## config.mk

```make
export PLATFORM = asap7
export DESIGN_NAME = systolic_feeder
export DESIGN_NICKNAME = d
export VERILOG_FILES = /design/src/rtl/systolic_feeder.sv
export SDC_FILE = /design/constraint.sdc
export NUM_CORES = 1
export LEC_CHECK = 0
export BUFFER_PORTS_ARGS = -buffer_cell BUFx2_ASAP7_75t_R
export CAP_MARGIN = 20
export CORE_ASPECT_RATIO = 0.9
export CORE_MARGIN = 1.2
export CORE_UTILIZATION = 49
export CORNER = TC
export DETAILED_ROUTE_END_ITERATION = 10
export GPL_ROUTABILITY_DRIVEN = 0
export PLACE_DENSITY = 0.82
export SLEW_MARGIN = 40
export SYNTH_ARGS = -nofsm -noshare
export SYNTH_HDL_FRONTEND = slang
export SYNTH_SLANG_ARGS = --single-unit
export TNS_END_PERCENT = 5
```

## constraint.sdc

```tcl
# times in ps, capacitances in fF
create_clock -name clk -period 180 [get_ports clk]
set_input_delay 18 -clock clk [delete_from_list [all_inputs] [get_ports clk]]
set_output_delay 18 -clock clk [all_outputs]
set_load 2 [all_outputs]
```

## src/rtl/systolic_feeder.sv

```systemverilog
// Operand skew feeder for an N x N bit-level systolic multiplier array.
// Bit r of A and bit c of B are launched so they meet at cell (r,c) on step r+c.
//   state   | meaning
//   IDLE    | waiting for an operand pair, in_ready high
//   FEED    | step counter walks 0..N-1, one operand bit per row/column
//   DRAIN   | zero feed while the last partial products ripple through
//   DONE    | single-cycle done pulse, then back to IDLE
module systolic_feeder #(
    parameter int N            = 4,
    parameter int DRAIN_CYCLES = 2*N-1
) (
    input  logic         clk,
    input  logic         rst,
    input  logic         in_valid,
    output logic         in_ready,
    input  logic [N-1:0] a_in,
    input  logic [N-1:0] b_in,
    output logic [N-1:0] a_row,
    output logic [N-1:0] b_col,
    output logic         busy,
    output logic         done
);

    localparam int MAXC = (N > DRAIN_CYCLES) ? N : DRAIN_CYCLES;
    localparam int CW   = (MAXC > 1) ? $clog2(MAXC) : 1;
    localparam logic [CW-1:0] FEED_LAST  = CW'(N-1);
    localparam logic [CW-1:0] DRAIN_LAST = (DRAIN_CYCLES > 0) ? CW'(DRAIN_CYCLES-1) : '0;
    localparam logic [N-1:0]  ONE        = {{(N-1){1'b0}}, 1'b1};

    typedef enum logic [1:0] {
        S_IDLE  = 2'd0,
        S_FEED  = 2'd1,
        S_DRAIN = 2'd2,
        S_DONE  = 2'd3
    } state_t;

    state_t         state_q, state_d;
    logic [CW-1:0]  cnt_q, cnt_d;
    logic [N-1:0]   a_q, a_d;
    logic [N-1:0]   b_q, b_d;
    logic [N-1:0]   a_row_q, a_row_d;
    logic [N-1:0]   b_col_q, b_col_d;
    logic [N-1:0]   step_sel_d;

    always_ff @(posedge clk) begin
        if (rst) begin
            state_q <= S_IDLE;
            cnt_q   <= '0;
            a_q     <= '0;
            b_q     <= '0;
            a_row_q <= '0;
            b_col_q <= '0;
        end else begin
            state_q <= state_d;
            cnt_q   <= cnt_d;
            a_q     <= a_d;
            b_q     <= b_d;
            a_row_q <= a_row_d;
            b_col_q <= b_col_d;
        end
    end

    always_comb begin
        state_d = state_q;
        cnt_d   = cnt_q;
        a_d     = a_q;
        b_d     = b_q;
        unique case (state_q)
            S_IDLE: begin
                if (in_valid) begin
                    a_d     = a_in;
                    b_d     = b_in;
                    cnt_d   = '0;
                    state_d = S_FEED;
                end
            end
            S_FEED: begin
                if (cnt_q == FEED_LAST) begin
                    cnt_d   = '0;
                    state_d = (DRAIN_CYCLES == 0) ? S_DONE : S_DRAIN;
                end else begin
                    cnt_d = cnt_q + 1'b1;
                end
            end
            S_DRAIN: begin
                if (cnt_q == DRAIN_LAST) begin
                    cnt_d   = '0;
                    state_d = S_DONE;
                end else begin
                    cnt_d = cnt_q + 1'b1;
                end
            end
            S_DONE: begin
                cnt_d   = '0;
                state_d = S_IDLE;
            end
            default: begin
                cnt_d   = '0;
                state_d = S_IDLE;
            end
        endcase
    end

    // Outputs are precomputed from next state so each step lands in the cycle after its edge.
    always_comb begin
        step_sel_d = ONE << cnt_d;
        a_row_d    = '0;
        b_col_d    = '0;
        if (state_d == S_FEED) begin
            a_row_d = a_d & step_sel_d;
            b_col_d = b_d & step_sel_d;
        end
    end

    assign a_row    = a_row_q;
    assign b_col    = b_col_q;
    assign in_ready = (state_q == S_IDLE);
    assign busy     = (state_q != S_IDLE);
    assign done     = (state_q == S_DONE);

endmodule

```

======== Yosys cells after proc, flatten, opt, wreduce, memory -nomap -nowiden ========
Index checks and enable logic that the tools add are counted.
storage, ports and cells
  flip-flop bits (word level) ............. 21
  input bits .............................. 11
  output and inout port bits .............. 11
  logic and storage cells ................. 32
cells by class
  $add $sub $neg .......................... 1
  eq/ne operators ......................... 6
  shift operators ......................... 1
  muxes and demuxes ....................... 12
  bitwise logic cells ..................... 3
  reductions and logical operators ........ 3
operators by type and width
  operator                                                            count
  4-bit two-way mux                                                   4
  3-bit one-hot mux with 4 select lines                               1
  3-bit two-way mux                                                   3
  4-bit AND                                                           2
  2-bit one-hot mux with 4 select lines                               1
  2-bit two-way mux                                                   3
  2-bit by 1-bit == test with 1-bit output (second input constant)    2
  2-bit == test (second input constant)                               2
  1-bit by 3-bit left shift with 4-bit output (first input constant)  1
  3-bit by 1-bit adder with 3-bit output (second input constant)      1
  3-bit by 2-bit == test with 1-bit output (second input constant)    1
  3-bit == test (second input constant)                               1
  2-bit logical NOT                                                   1
  2-bit nonzero test                                                  1
  2-bit OR reduction                                                  1
  1-bit inverter                                                      1

======== Logic depth before layout (Yosys ltp) ========
Gate-level depths: netlist (run 1).
  depth in word-level cells ............... 6
  depth in mapped cells ................... 5
  mapped depth without buffers ............ 4

======== Worst setup path before layout (run 1) ========
No wires, ideal clock.
  path type ............................... register to register
  from .................................... reg state_q[1]
  to ...................................... reg a_row_q[1], in the netlist a_row[1]
  library setup time ...................... 20.9 ps
  data arrival time ....................... 181.5 ps
  required time ........................... 159.1 ps
  path slack .............................. -22.4 ps
  stages on the path, launching flop included .. 4
  buffers on the path ..................... 1
  clock period less this slack ............ 202.4 ps
  cells stage by stage .................... DFFHQNx1 > BUFx6f > AND4x2 > AND5x1
on the way
  cells in the longest elaborated chain, start to end .. 5
  elaborated cells on any way between the ends .. 15
  those cells by class .................... eq/ne: 4; shift: 1; mux: 6; bitwise: 2; reduce/logical: 2
RTL lines
  item                                      RTL line  RTL
  start: declaration                        37        state_t state_q, state_d;
  start signal: assignment                  54        state_q <= state_d;
  2-bit == test (tied with other cells)     68        unique case (state_q)
  2-bit one-hot mux with 4 select lines     68
  2-bit by 1-bit == test with 1-bit output  109       if (state_d == S_FEED) begin
  1-bit inverter (no source line)           --
  2-bit OR reduction (no source line)       --
  end signal: assignment                    58        a_row_q <= a_row_d;
  end: declaration                          41        logic [N-1:0] a_row_q, a_row_d;
Several ways; a longest one is shown, not always the timed one.
A chain may end at the register's enable or synchronous reset.

======== Worst setup path in the final report (run 1) ========
  from .................................... reg state_q[1]
  to ...................................... reg a_row_q[2], in the netlist a_row[2]
The elaborated chain is that of the path after synthesis.

==> key figures, run 1 <==
Setup path
  • Worst-path fanout max: 8
  • CP Launch Point: state_q[1]$_SDFF_PP0_
  • Worst reg2reg path depth: 5
  • CP Launch Type: flop
  • Critical path type: flop to flop
  • Crit. End Element: flop
  • Reg2reg start: state_q[1]$_SDFF_PP0_
  • WP data required: 215 ps
  • Arr. time, crit path: 245 ps

Global routing
  • Largest net degree at the start of global routing: 13
  • Global Route Usage Sum: 0.0519
  • Global-route wire length before repair: 414 µm
  • Vias in the first global route: 983
  • Grt total ovfl: 0

Clock network
  • CTS buffer count: 3
  • TritonCTS Sinks: 21
  • Root buf cell: BUFx2
  • Htree depth: 1
  • CTS tree: built
  • Clk pin slew, worst setup/hold paths: 37 ps
  • CTS Buffer Depth: 2
  • Clock Latency Late Sink: 47 ps

Synthesis
  • Mapped Nets: 120
  • Yosys top cell area share: 0.432
  • Cell taking the most area after synthesis: DFFHQNx1
  • Post-synthesis adder-cell area fraction: 0
  • Avg Cell Area, Syn: 0.130 µm²
  • Main combinational cell family by area after synthesis: simple AND/OR/NAND/NOR gates
  • Simple-Gate Fraction of Synth Area: 0.319
  • Mapped Area: 14.2 µm²
  • Post-synthesis xor/xnor area fraction: 0
  • Sequential area share after synthesis: 0.432
  • Post-synthesis compound-gate area fraction: 0.131
  • Synth Warn #: 1
  • Synth top area cells: DFFHQNx1 (43%), AND3x1 (6.8%), NAND2x1 (5.5%)
  • Mapped Cells: 109
  • Unique masters post-synth: 21
  • Yosys reg bits: 21

Drt
  • Final routed DRC violation total: 0
  • WL/cell: 1.36 µm
  • DR iter-0 viols: 44
  • Final WL: 242 µm
  • Vias/cell: 5.80
  • Post-route ant nets: 0
  • Drt first pass iters: 2
  • Vias after detailed routing: 1032

Finish
  • Nets: 154
  • Antenna diodes: 0
  • Register Area: 6.14 µm²
  • Fin util: 0.654
  • Area Growth Syn to Fin: 25.9%
  • Most common cell after layout, fill and taps aside: BUFx2
  • FILL cells: 132
  • Most frequent cells in the layout: BUFx2 (26), DFFHQNx1 (20), INVx1 (15), BUFx3 (13), AND3x1 (11)
  • Share of layout cells above drive strength 1: 0.528
  • Area of the multi-input gates: 6.43 µm²
  • Layout Cells excl Fill: 178

Run status
  • Outcome: complete, but fails checks
  • Failing checks: negative setup slack

Job
  • Max Cap Viol: 0

Worst hold path
  • Cells on Worst Hold Path: 3
  • Hold Crit Start: a_in[1]
  • Hold Crit Class: primary input to flop

Timing
  • Max Freq: 4770 MHz
  • Fin crit period: 209 ps
  • Tcrit/Tclk final: 1.16
  • Max-slew violations: 0
  • RSZ-0062 raised after global routing: true
  • Worst-margin pin slew: 56.5 ps
  • Fin. Hold Viols: 0
  • Worst Skew: 3.83 ps
  • Setup WS post-layout: -29.4 ps
  • # setup viols final: 21
  • Setup TNS: -406 ps
  • Hold Slack: 2.92 ps
  • Rel. slew slack: 0.824

Placement
  • Port bufs: 21
  • Hpwl dp: 188 µm
  • Worst slack at placement: -26.2 ps
  • Post-Place Cells: 168

Power and ir drop
  • Switching Fraction: 0.243
  • Lkg Pwr: 16.9 nW
  • Power Density: 15500 nW/µm²
  • Sequential share of power: 0.538
  • Max VDD drop: 7290 µV
  • Cell Int Power: 0.000209 W
  • Combinational Power Share: 0.161
  • Clock share of power: 0.301
  • Sw Pwr: 0.0000672 W

Floorplanning
  • Core Area: 27.3 µm²
  • Die W: 8.07 µm
  • Die height: 7.50 µm
  • Floorplan row count: 18
  • Initial Utilization: 0.520
  • Num ports: 22
  • Die area: 60.6 µm²
timing repair:
item                                   CTS  global route
gates resized for setup                  1             6
endpoints found under the hold margin    3             0
setup buffers                            2             0
pin swaps                                1             4
setup endpoints to repair               21            24
hold buffers                             4             0
final timing paths:
| path | endpoint | slack, ps |
|---|---|---|
| worst max-delay path | a_row[2]$_SDFF_PP0_ | -29 |
| worst min-delay path | a_q[1]$_SDFF_PP0_ | 3 |
| worst max register to register | a_row[2]$_SDFF_PP0_ | -29 |
| worst min register to register | a_q[1]$_SDFF_PP0_ | 62 |
worst max-delay path: stages, from the launching register on:
cell and delay [ps]:
DFFHQNx1 64, BUFx3 28, NAND3x2 17, BUFx3 29
OR2x2 24, AND4x2 35
cells in the mapped netlist:
master and n:
DFFHQNx1 21, INVx1 16, AND3x1 11, NAND2x1 9, AND4x2 6, OA211x2 6, OR2x2 6, AND2x2 5
OA21x2 5, BUFx6f 4, BUFx3 3, NOR2x1 3, AND5x1 2, AO21x1 2, AO32x1 2, BUFx2 2
OR4x1 2, AOI21x1 1, NAND3x2 1, OAI21x1 1, OR2x4 1
registers in the layout (all words and copies together) (netlist names):
register  count
a_row         4
b_q           4
cnt_q         3
state_q       2
b_col         4
a_q           4
final cells by class:
class                   count  area share
multi-input cells          63       0.360
clock buffers               4      0.0237
inverters                  16      0.0400
flip-flops and latches     21       0.344
well taps                  36      0.0588
repair buffers             38       0.174
cell families after synthesis:
group | Yosys count
AND/OR/NAND/NOR | 46
AO/OA/AOI/OAI | 17
buffers and inverters | 25
flip-flops | 21
power groups by stage:
stage / logic, W / registers, W / clock network [W]
after floorplan: 0.0000344 / 0.000154 / 0
after global placement: 0.0000404 / 0.000155 / 0
after detailed placement: 0.0000409 / 0.000155 / 0
after CTS: 0.0000439 / 0.000149 / 0.0000839
after global routing: 0.0000469 / 0.000149 / 0.0000880
final: 0.0000445 / 0.000149 / 0.0000831
per-layer routing:
layer | global-route usage | up-vias | wire, µm
M7 | 0 | - | 0
M6 | 0 | 0 | 0
M5 | 0.0234 | 0 | 14
M4 | 0.0154 | 19 | 15
M3 | 0.102 | 51 | 119
M2 | 0.112 | 535 | 93
M1 | - | 427 | -
stage by stage:
step | area [µm²] | power [W]
floorplan | 14.2 | 0.000188
global placement | 16.8 | 0.000195
detailed placement | 16.8 | 0.000196
CTS | 17.7 | 0.000276
global route | 17.9 | 0.000284
finish | 17.9 | 0.000276
No activity file was read; power rests on OpenSTA's default activity.
==> run 2, diff against run 1 <==
- CORE_UTILIZATION: 49 -> 51
- CTS_BUF_LIST: default -> BUFx4_ASAP7_75t_R
- PLACE_DENSITY: 0.82 -> 0.85
==> run 2 against run 1 <==
Compared with the run above: global-route usage grew 0.79 points; wire length grew 5.0%; sequential share of layout area shrank 0.69 points; clock power shrank 13%; maximum frequency grew 0.85%; the flow still finishes with violations (negative setup slack); via count shrank 1.2%; flip-flop and latch count is the same; largest power group unchanged; power shrank 1.9%; combinational power grew 10%; critical path type unchanged; register-to-register slack gained 2 ps.
==> key figures, run 2 (synthesis gave the netlist of run 1 again) <==
Run status
  • Outcome: complete, but fails checks
  • Failing checks: negative setup slack

Finish
  • Nets: 156
  • Finished Cell Area: 18.2 µm²
  • Area of the multi-input gates: 6.55 µm²
  • FILL cells: 136
  • Most frequent cells in the layout: BUFx2 (22), DFFHQNx1 (20), INVx1 (15), BUFx3 (13), AND3x1 (11)
  • Area Growth Syn to Fin: 28.5%
  • Fin util: 0.721
  • Most common cell after layout, fill and taps aside: BUFx2
  • Register Area: 6.14 µm²
  • Share of layout cells above drive strength 1: 0.549
  • Antenna diodes: 0

Floorplanning
  • Floorplan row count: 17
  • Num ports: 22
  • Initial Utilization: 0.561
  • Die height: 7.40 µm
  • Die W: 7.96 µm
  • Die area: 58.9 µm²
  • Core Area: 25.3 µm²

Setup path
  • Crit-path slowest cell: DFFHQNx1
  • WP data required: 229 ps
  • Buffers & Inverters on Critical Path: 2
  • Arr. time, crit path: 256 ps
  • Worst-path fanout max: 3
  • CP delay by family, top: flip-flops
  • CP Launch Type: flop
  • End of the worst register-to-register path: cnt_q[2]$_SDFF_PP0_
  • Crit. End Element: flop
  • Reg2reg start: state_q[1]$_SDFF_PP0_
  • Max stage delay on crit path: 62 ps
  • CP Cell Sequence: BUFx3 -> BUFx3 -> OR2x4 -> OA211x2 -> OAI21x1 -> AOI21x1
  • Critical path type: flop to flop
  • Reg2Reg Setup Slack: -28 ps
  • Top cell by count, worst path: BUFx3
  • Crit. path cell count: 6
  • Worst reg2reg path depth: 6

Global routing
  • Global Route Usage Sum: 0.0599
  • Global-route wire length before repair: 429 µm
  • Grt total ovfl: 0
  • Vias in the first global route: 1036
  • Largest net degree at the start of global routing: 13

Clock network
  • CTS buffer count: 3
  • Htree depth: 1
  • Root buf cell: BUFx4
  • CTS tree: built
  • Clk pin slew, worst setup/hold paths: 22 ps
  • TritonCTS Sinks: 21
  • Clock Latency Late Sink: 52 ps
  • CTS Buffer Depth: 2

Drt
  • Routed wl M4: 22 µm
  • Post-route ant nets: 0
  • Vias/cell: 5.73
  • WL/cell: 1.43 µm
  • M3 WL: 114 µm
  • Drt first pass iters: 3
  • Final WL: 254 µm
  • DR iter-0 viols: 11
  • M2 wire length: 101 µm
  • Vias after detailed routing: 1020
  • Final routed DRC violation total: 0

Power and ir drop
  • Max VDD drop: 7380 µV
  • Power Density: 14900 nW/µm²
  • Total power after layout: 0.000271 W
  • Lkg Pwr: 17.6 nW

Timing
  • Setup TNS: -378 ps
  • Tcrit/Tclk final: 1.15
  • Rel. slew slack: 0.797
  • Hold Slack: 3.42 ps
  • Setup WS post-layout: -27.7 ps
  • Worst Skew: 2.31 ps
  • Worst-margin pin slew: 65.0 ps
  • # setup viols final: 22
  • Fin. Hold Viols: 0
  • Fin crit period: 208 ps
  • RSZ-0062 raised after global routing: true
  • Max-slew violations: 0
  • Max Freq: 4820 MHz

Worst hold path
  • Hold Crit Class: primary input to flop
  • Cells on Worst Hold Path: 3
  • Hold Crit Start: a_in[1]
  • WHS Endpoint: a_q[1]$_SDFF_PP0_

Placement
  • Port bufs: 21
  • Placed cell area: 16.8 µm²
  • Hpwl dp: 193 µm

Job
  • Max Cap Viol: 0
run 2: repair_timing:
action / CTS / global route
hold buffers: 4 / 0
setup buffers: 4 / 0
gates resized for setup: 11 / 1
endpoints found under the setup margin: 21 / 24
pin swaps: 7 / 1
hold endpoints to repair: 3 / 0
run 2: worst reg2reg max path: cells and delay by family (launching register included):
kind	cells	stage delay (ps)
AND/OR/NAND/NOR	1	30
AO/OA/AOI/OAI	3	62
buffers and inverters	2	51
flip-flops	1	62
run 2: power breakdown:
group | total [W] | internal, W | switching (W)
Sequential | 0.000149 | 0.000145 | 0.00000397
Clock | 0.0000726 | 0.0000317 | 0.0000408
Combinational | 0.0000490 | 0.0000267 | 0.0000223
Total | 0.000271 | 0.000204 | 0.0000671
run 2: worst max path at each step:
stage                          start             endpoint  slack (ps)
2_1_floorplan  state_q[1]$_SDFF_PP0_  a_row[2]$_SDFF_PP0_         -22
3_3_place_gp   state_q[1]$_SDFF_PP0_  a_row[1]$_SDFF_PP0_         -25
3_5_place_dp   state_q[1]$_SDFF_PP0_  a_row[1]$_SDFF_PP0_         -30
4_1_cts        state_q[1]$_SDFF_PP0_  a_row[1]$_SDFF_PP0_         -26
5_1_grt        state_q[1]$_SDFF_PP0_  a_row[1]$_SDFF_PP0_         -33
6_report       state_q[1]$_SDFF_PP0_  cnt_q[2]$_SDFF_PP0_         -28
run 2: per-stage QoR:
step	cells	setup slack, ps
global route	178	-33.1
global placement	166	-24.6
detailed placement	166	-29.9
finish	178	-27.7
CTS	178	-26.2
floorplan	109	-22.1
run 2: layout make-up:
class                   instances  area share
well taps                      34      0.0544
flip-flops and latches         21       0.337
clock buffers                   3      0.0168
repair buffers                 40       0.190
multi-input cells              63       0.359
inverters                      16      0.0392
clock inverters                 1     0.00320
run 2: per-layer routing:
layer	global-route usage	share of wire
M4	0.0234	0.087
M6	0	0
M3	0.112	0.45
M7	0	0
M5	0.0356	0.063
M2	0.124	0.40
==> run 3, diff against run 2 <==
- CORE_UTILIZATION: 51 -> 61
- PLACE_DENSITY: 0.85 -> 0.94
- clock period: 180 -> 270 ps (I/O delays scaled with it)
==> run 3 against run 2 <==
Compared with the run above: the flow now finishes without violations; power down 35%; worst hold slack improved by 3.2 ps; non-clock buffer count fell by 14; register-to-register slack better by 76 ps; wire length is 0.39% lower; combinational power decreased by 46%; worst setup slack better by 58 ps; clock-buffer cell count did not move; flip-flop and latch count unchanged; sequential power fell by 33%; global-route usage rose by 0.19 points; clock power fell by 32%; critical path type is now flop to output port; critical endpoint is now in_ready.
==> key figures, run 3 (synthesis gave the netlist of run 1 again) <==
Power and ir drop
  • Power Density: 10700 nW/µm²
  • Max VDD drop: 5150 µV
  • Lkg Pwr: 14.4 nW

Clock network
  • CTS buffer count: 3
  • Htree depth: 1
  • CTS resizes: 0
  • TritonCTS Sinks: 21
  • CTS Buffer Depth: 2
  • Clock Latency Late Sink: 53 ps
  • Post-CTS Setup Inserts: 0
  • Hold buffer count at CTS: 2
  • Clk pin slew, worst setup/hold paths: 25 ps
  • CTS tree: built
  • Root buf cell: BUFx4

Global routing
  • Global Route Usage Sum: 0.0617
  • Largest net degree at the start of global routing: 17
  • Vias in the first global route: 930
  • Global-route wire length before repair: 425 µm
  • Grt total ovfl: 0

Floorplanning
  • Die height: 6.98 µm
  • Initial Utilization: 0.654
  • Core Area: 21.7 µm²
  • Die area: 52.2 µm²
  • Floorplan row count: 16
  • Num ports: 22
  • Die W: 7.48 µm

Drt
  • WL/cell: 1.56 µm
  • Final WL: 253 µm
  • Final routed DRC violation total: 0
  • DR iter-0 viols: 27
  • Drt first pass iters: 2
  • Max Used Layer: M5
  • M3 WL: 133 µm
  • Vias after detailed routing: 1018
  • Routed wl M4: 23 µm
  • Post-route ant nets: 0
  • Vias/cell: 6.28
  • M2 wire length: 84 µm

Timing
  • Max-slew violations: 0
  • Tcrit/Tclk final: 0.888
  • Worst-margin pin slew: 79.1 ps
  • # setup viols final: 0
  • Setup WS post-layout: 30.2 ps
  • Max Freq: 4170 MHz
  • Rel. slew slack: 0.753
  • Fin crit period: 240 ps
  • Setup TNS: 0 ps
  • Fin. Hold Viols: 0
  • RSZ-0062 raised after global routing: false
  • Worst Skew: 3.37 ps

Placement
  • Port bufs: 21
  • Hpwl dp: 194 µm
  • Worst slack at placement: 55.5 ps

Finish
  • Nets: 142
  • FILL cells: 107
  • Area of the multi-input gates: 6.37 µm²
  • Most common cell after layout, fill and taps aside: BUFx2
  • Area Growth Syn to Fin: 15.8%
  • Share of layout cells above drive strength 1: 0.462
  • Antenna diodes: 0
  • Most frequent cells in the layout: BUFx2 (23), DFFHQNx1 (21), INVx1 (16), AND3x1 (11), NAND2x1 (9)
  • Register Area: 6.12 µm²

Setup path
  • Crit. End Element: output port
  • Reg2reg start: state_q[1]$_SDFF_PP0_
  • CP Cell Sequence: BUFx3 -> NAND2x1 -> INVx1 -> BUFx2
  • WP data required: 243 ps
  • CP Launch Type: flop
  • CP Launch Point: state_q[0]$_SDFF_PP0_
  • Worst-path fanout max: 10
  • Max stage delay on crit path: 70 ps
  • Buffers & Inverters on Critical Path: 3
  • Crit-path slowest cell: DFFHQNx1
  • Critical path type: flop to output port
  • Arr. time, crit path: 213 ps
  • CP delay by family, top: flip-flops

Job
  • Max Cap Viol: 0

Worst hold path
  • Hold Crit Start: b_in[0]
  • Hold Crit Class: primary input to flop

Run status
  • Outcome: complete, no violations
==> run 3: changes by cell type in the layout (fill, tap and decap cells not counted), sizes merged <==
cell,previous run,this run
BUF,43,29
==> run 3: layout make-up <==
| cell class | instances | area share |
|---|---|---|
| Clock buffer | 3 | 0.0186 |
| Clock inverter | 1 | 0.00355 |
| Inverter | 16 | 0.0426 |
| Multi-Input combinational cell | 63 | 0.388 |
| Sequential cell | 21 | 0.373 |
| Tap cell | 32 | 0.0568 |
| Timing Repair Buffer | 26 | 0.118 |
==> run 3: metrics by stage <==
stage | cell area, µm² | total power, W | hold slack [ps] | std cells | util
floorplan | 14.2 | 0.000125 | 21.7 | 109 | -
global placement | 15.9 | 0.000129 | 40.3 | 156 | 0.734
detailed placement | 15.9 | 0.000129 | 41.4 | 156 | 0.734
CTS | 16.4 | 0.000175 | 6.95 | 162 | 0.757
global route | 16.4 | 0.000180 | 6.81 | 162 | 0.757
finish | 16.4 | 0.000176 | 6.65 | 162 | 0.757
==> run 3: layer usage <==
metal,track usage,up-vias
M7,0,-
M6,0,0
M1,-,403
M5,0.0243,0
M4,0.0187,19
M2,0.121,524
M3,0.135,72
==> run 3: final timing paths <==
kind	endpoint	slack, ps	depth (start not counted)
worst max-delay path	in_ready	30	4
worst min-delay path	b_q[0]$_SDFF_PP0_	7	2
worst max register to register	cnt_q[0]$_SDFF_PP0_	48	5
worst min register to register	b_q[1]$_SDFF_PP0_	65	2
==> run 3: where the power goes <==
part	total [W]	internal, W	switching, W
clock	0.0000494	0.0000212	0.0000282
sequential	0.0000999	0.0000968	0.00000304
combinational	0.0000264	0.0000131	0.0000133
total	0.000176	0.000131	0.0000445
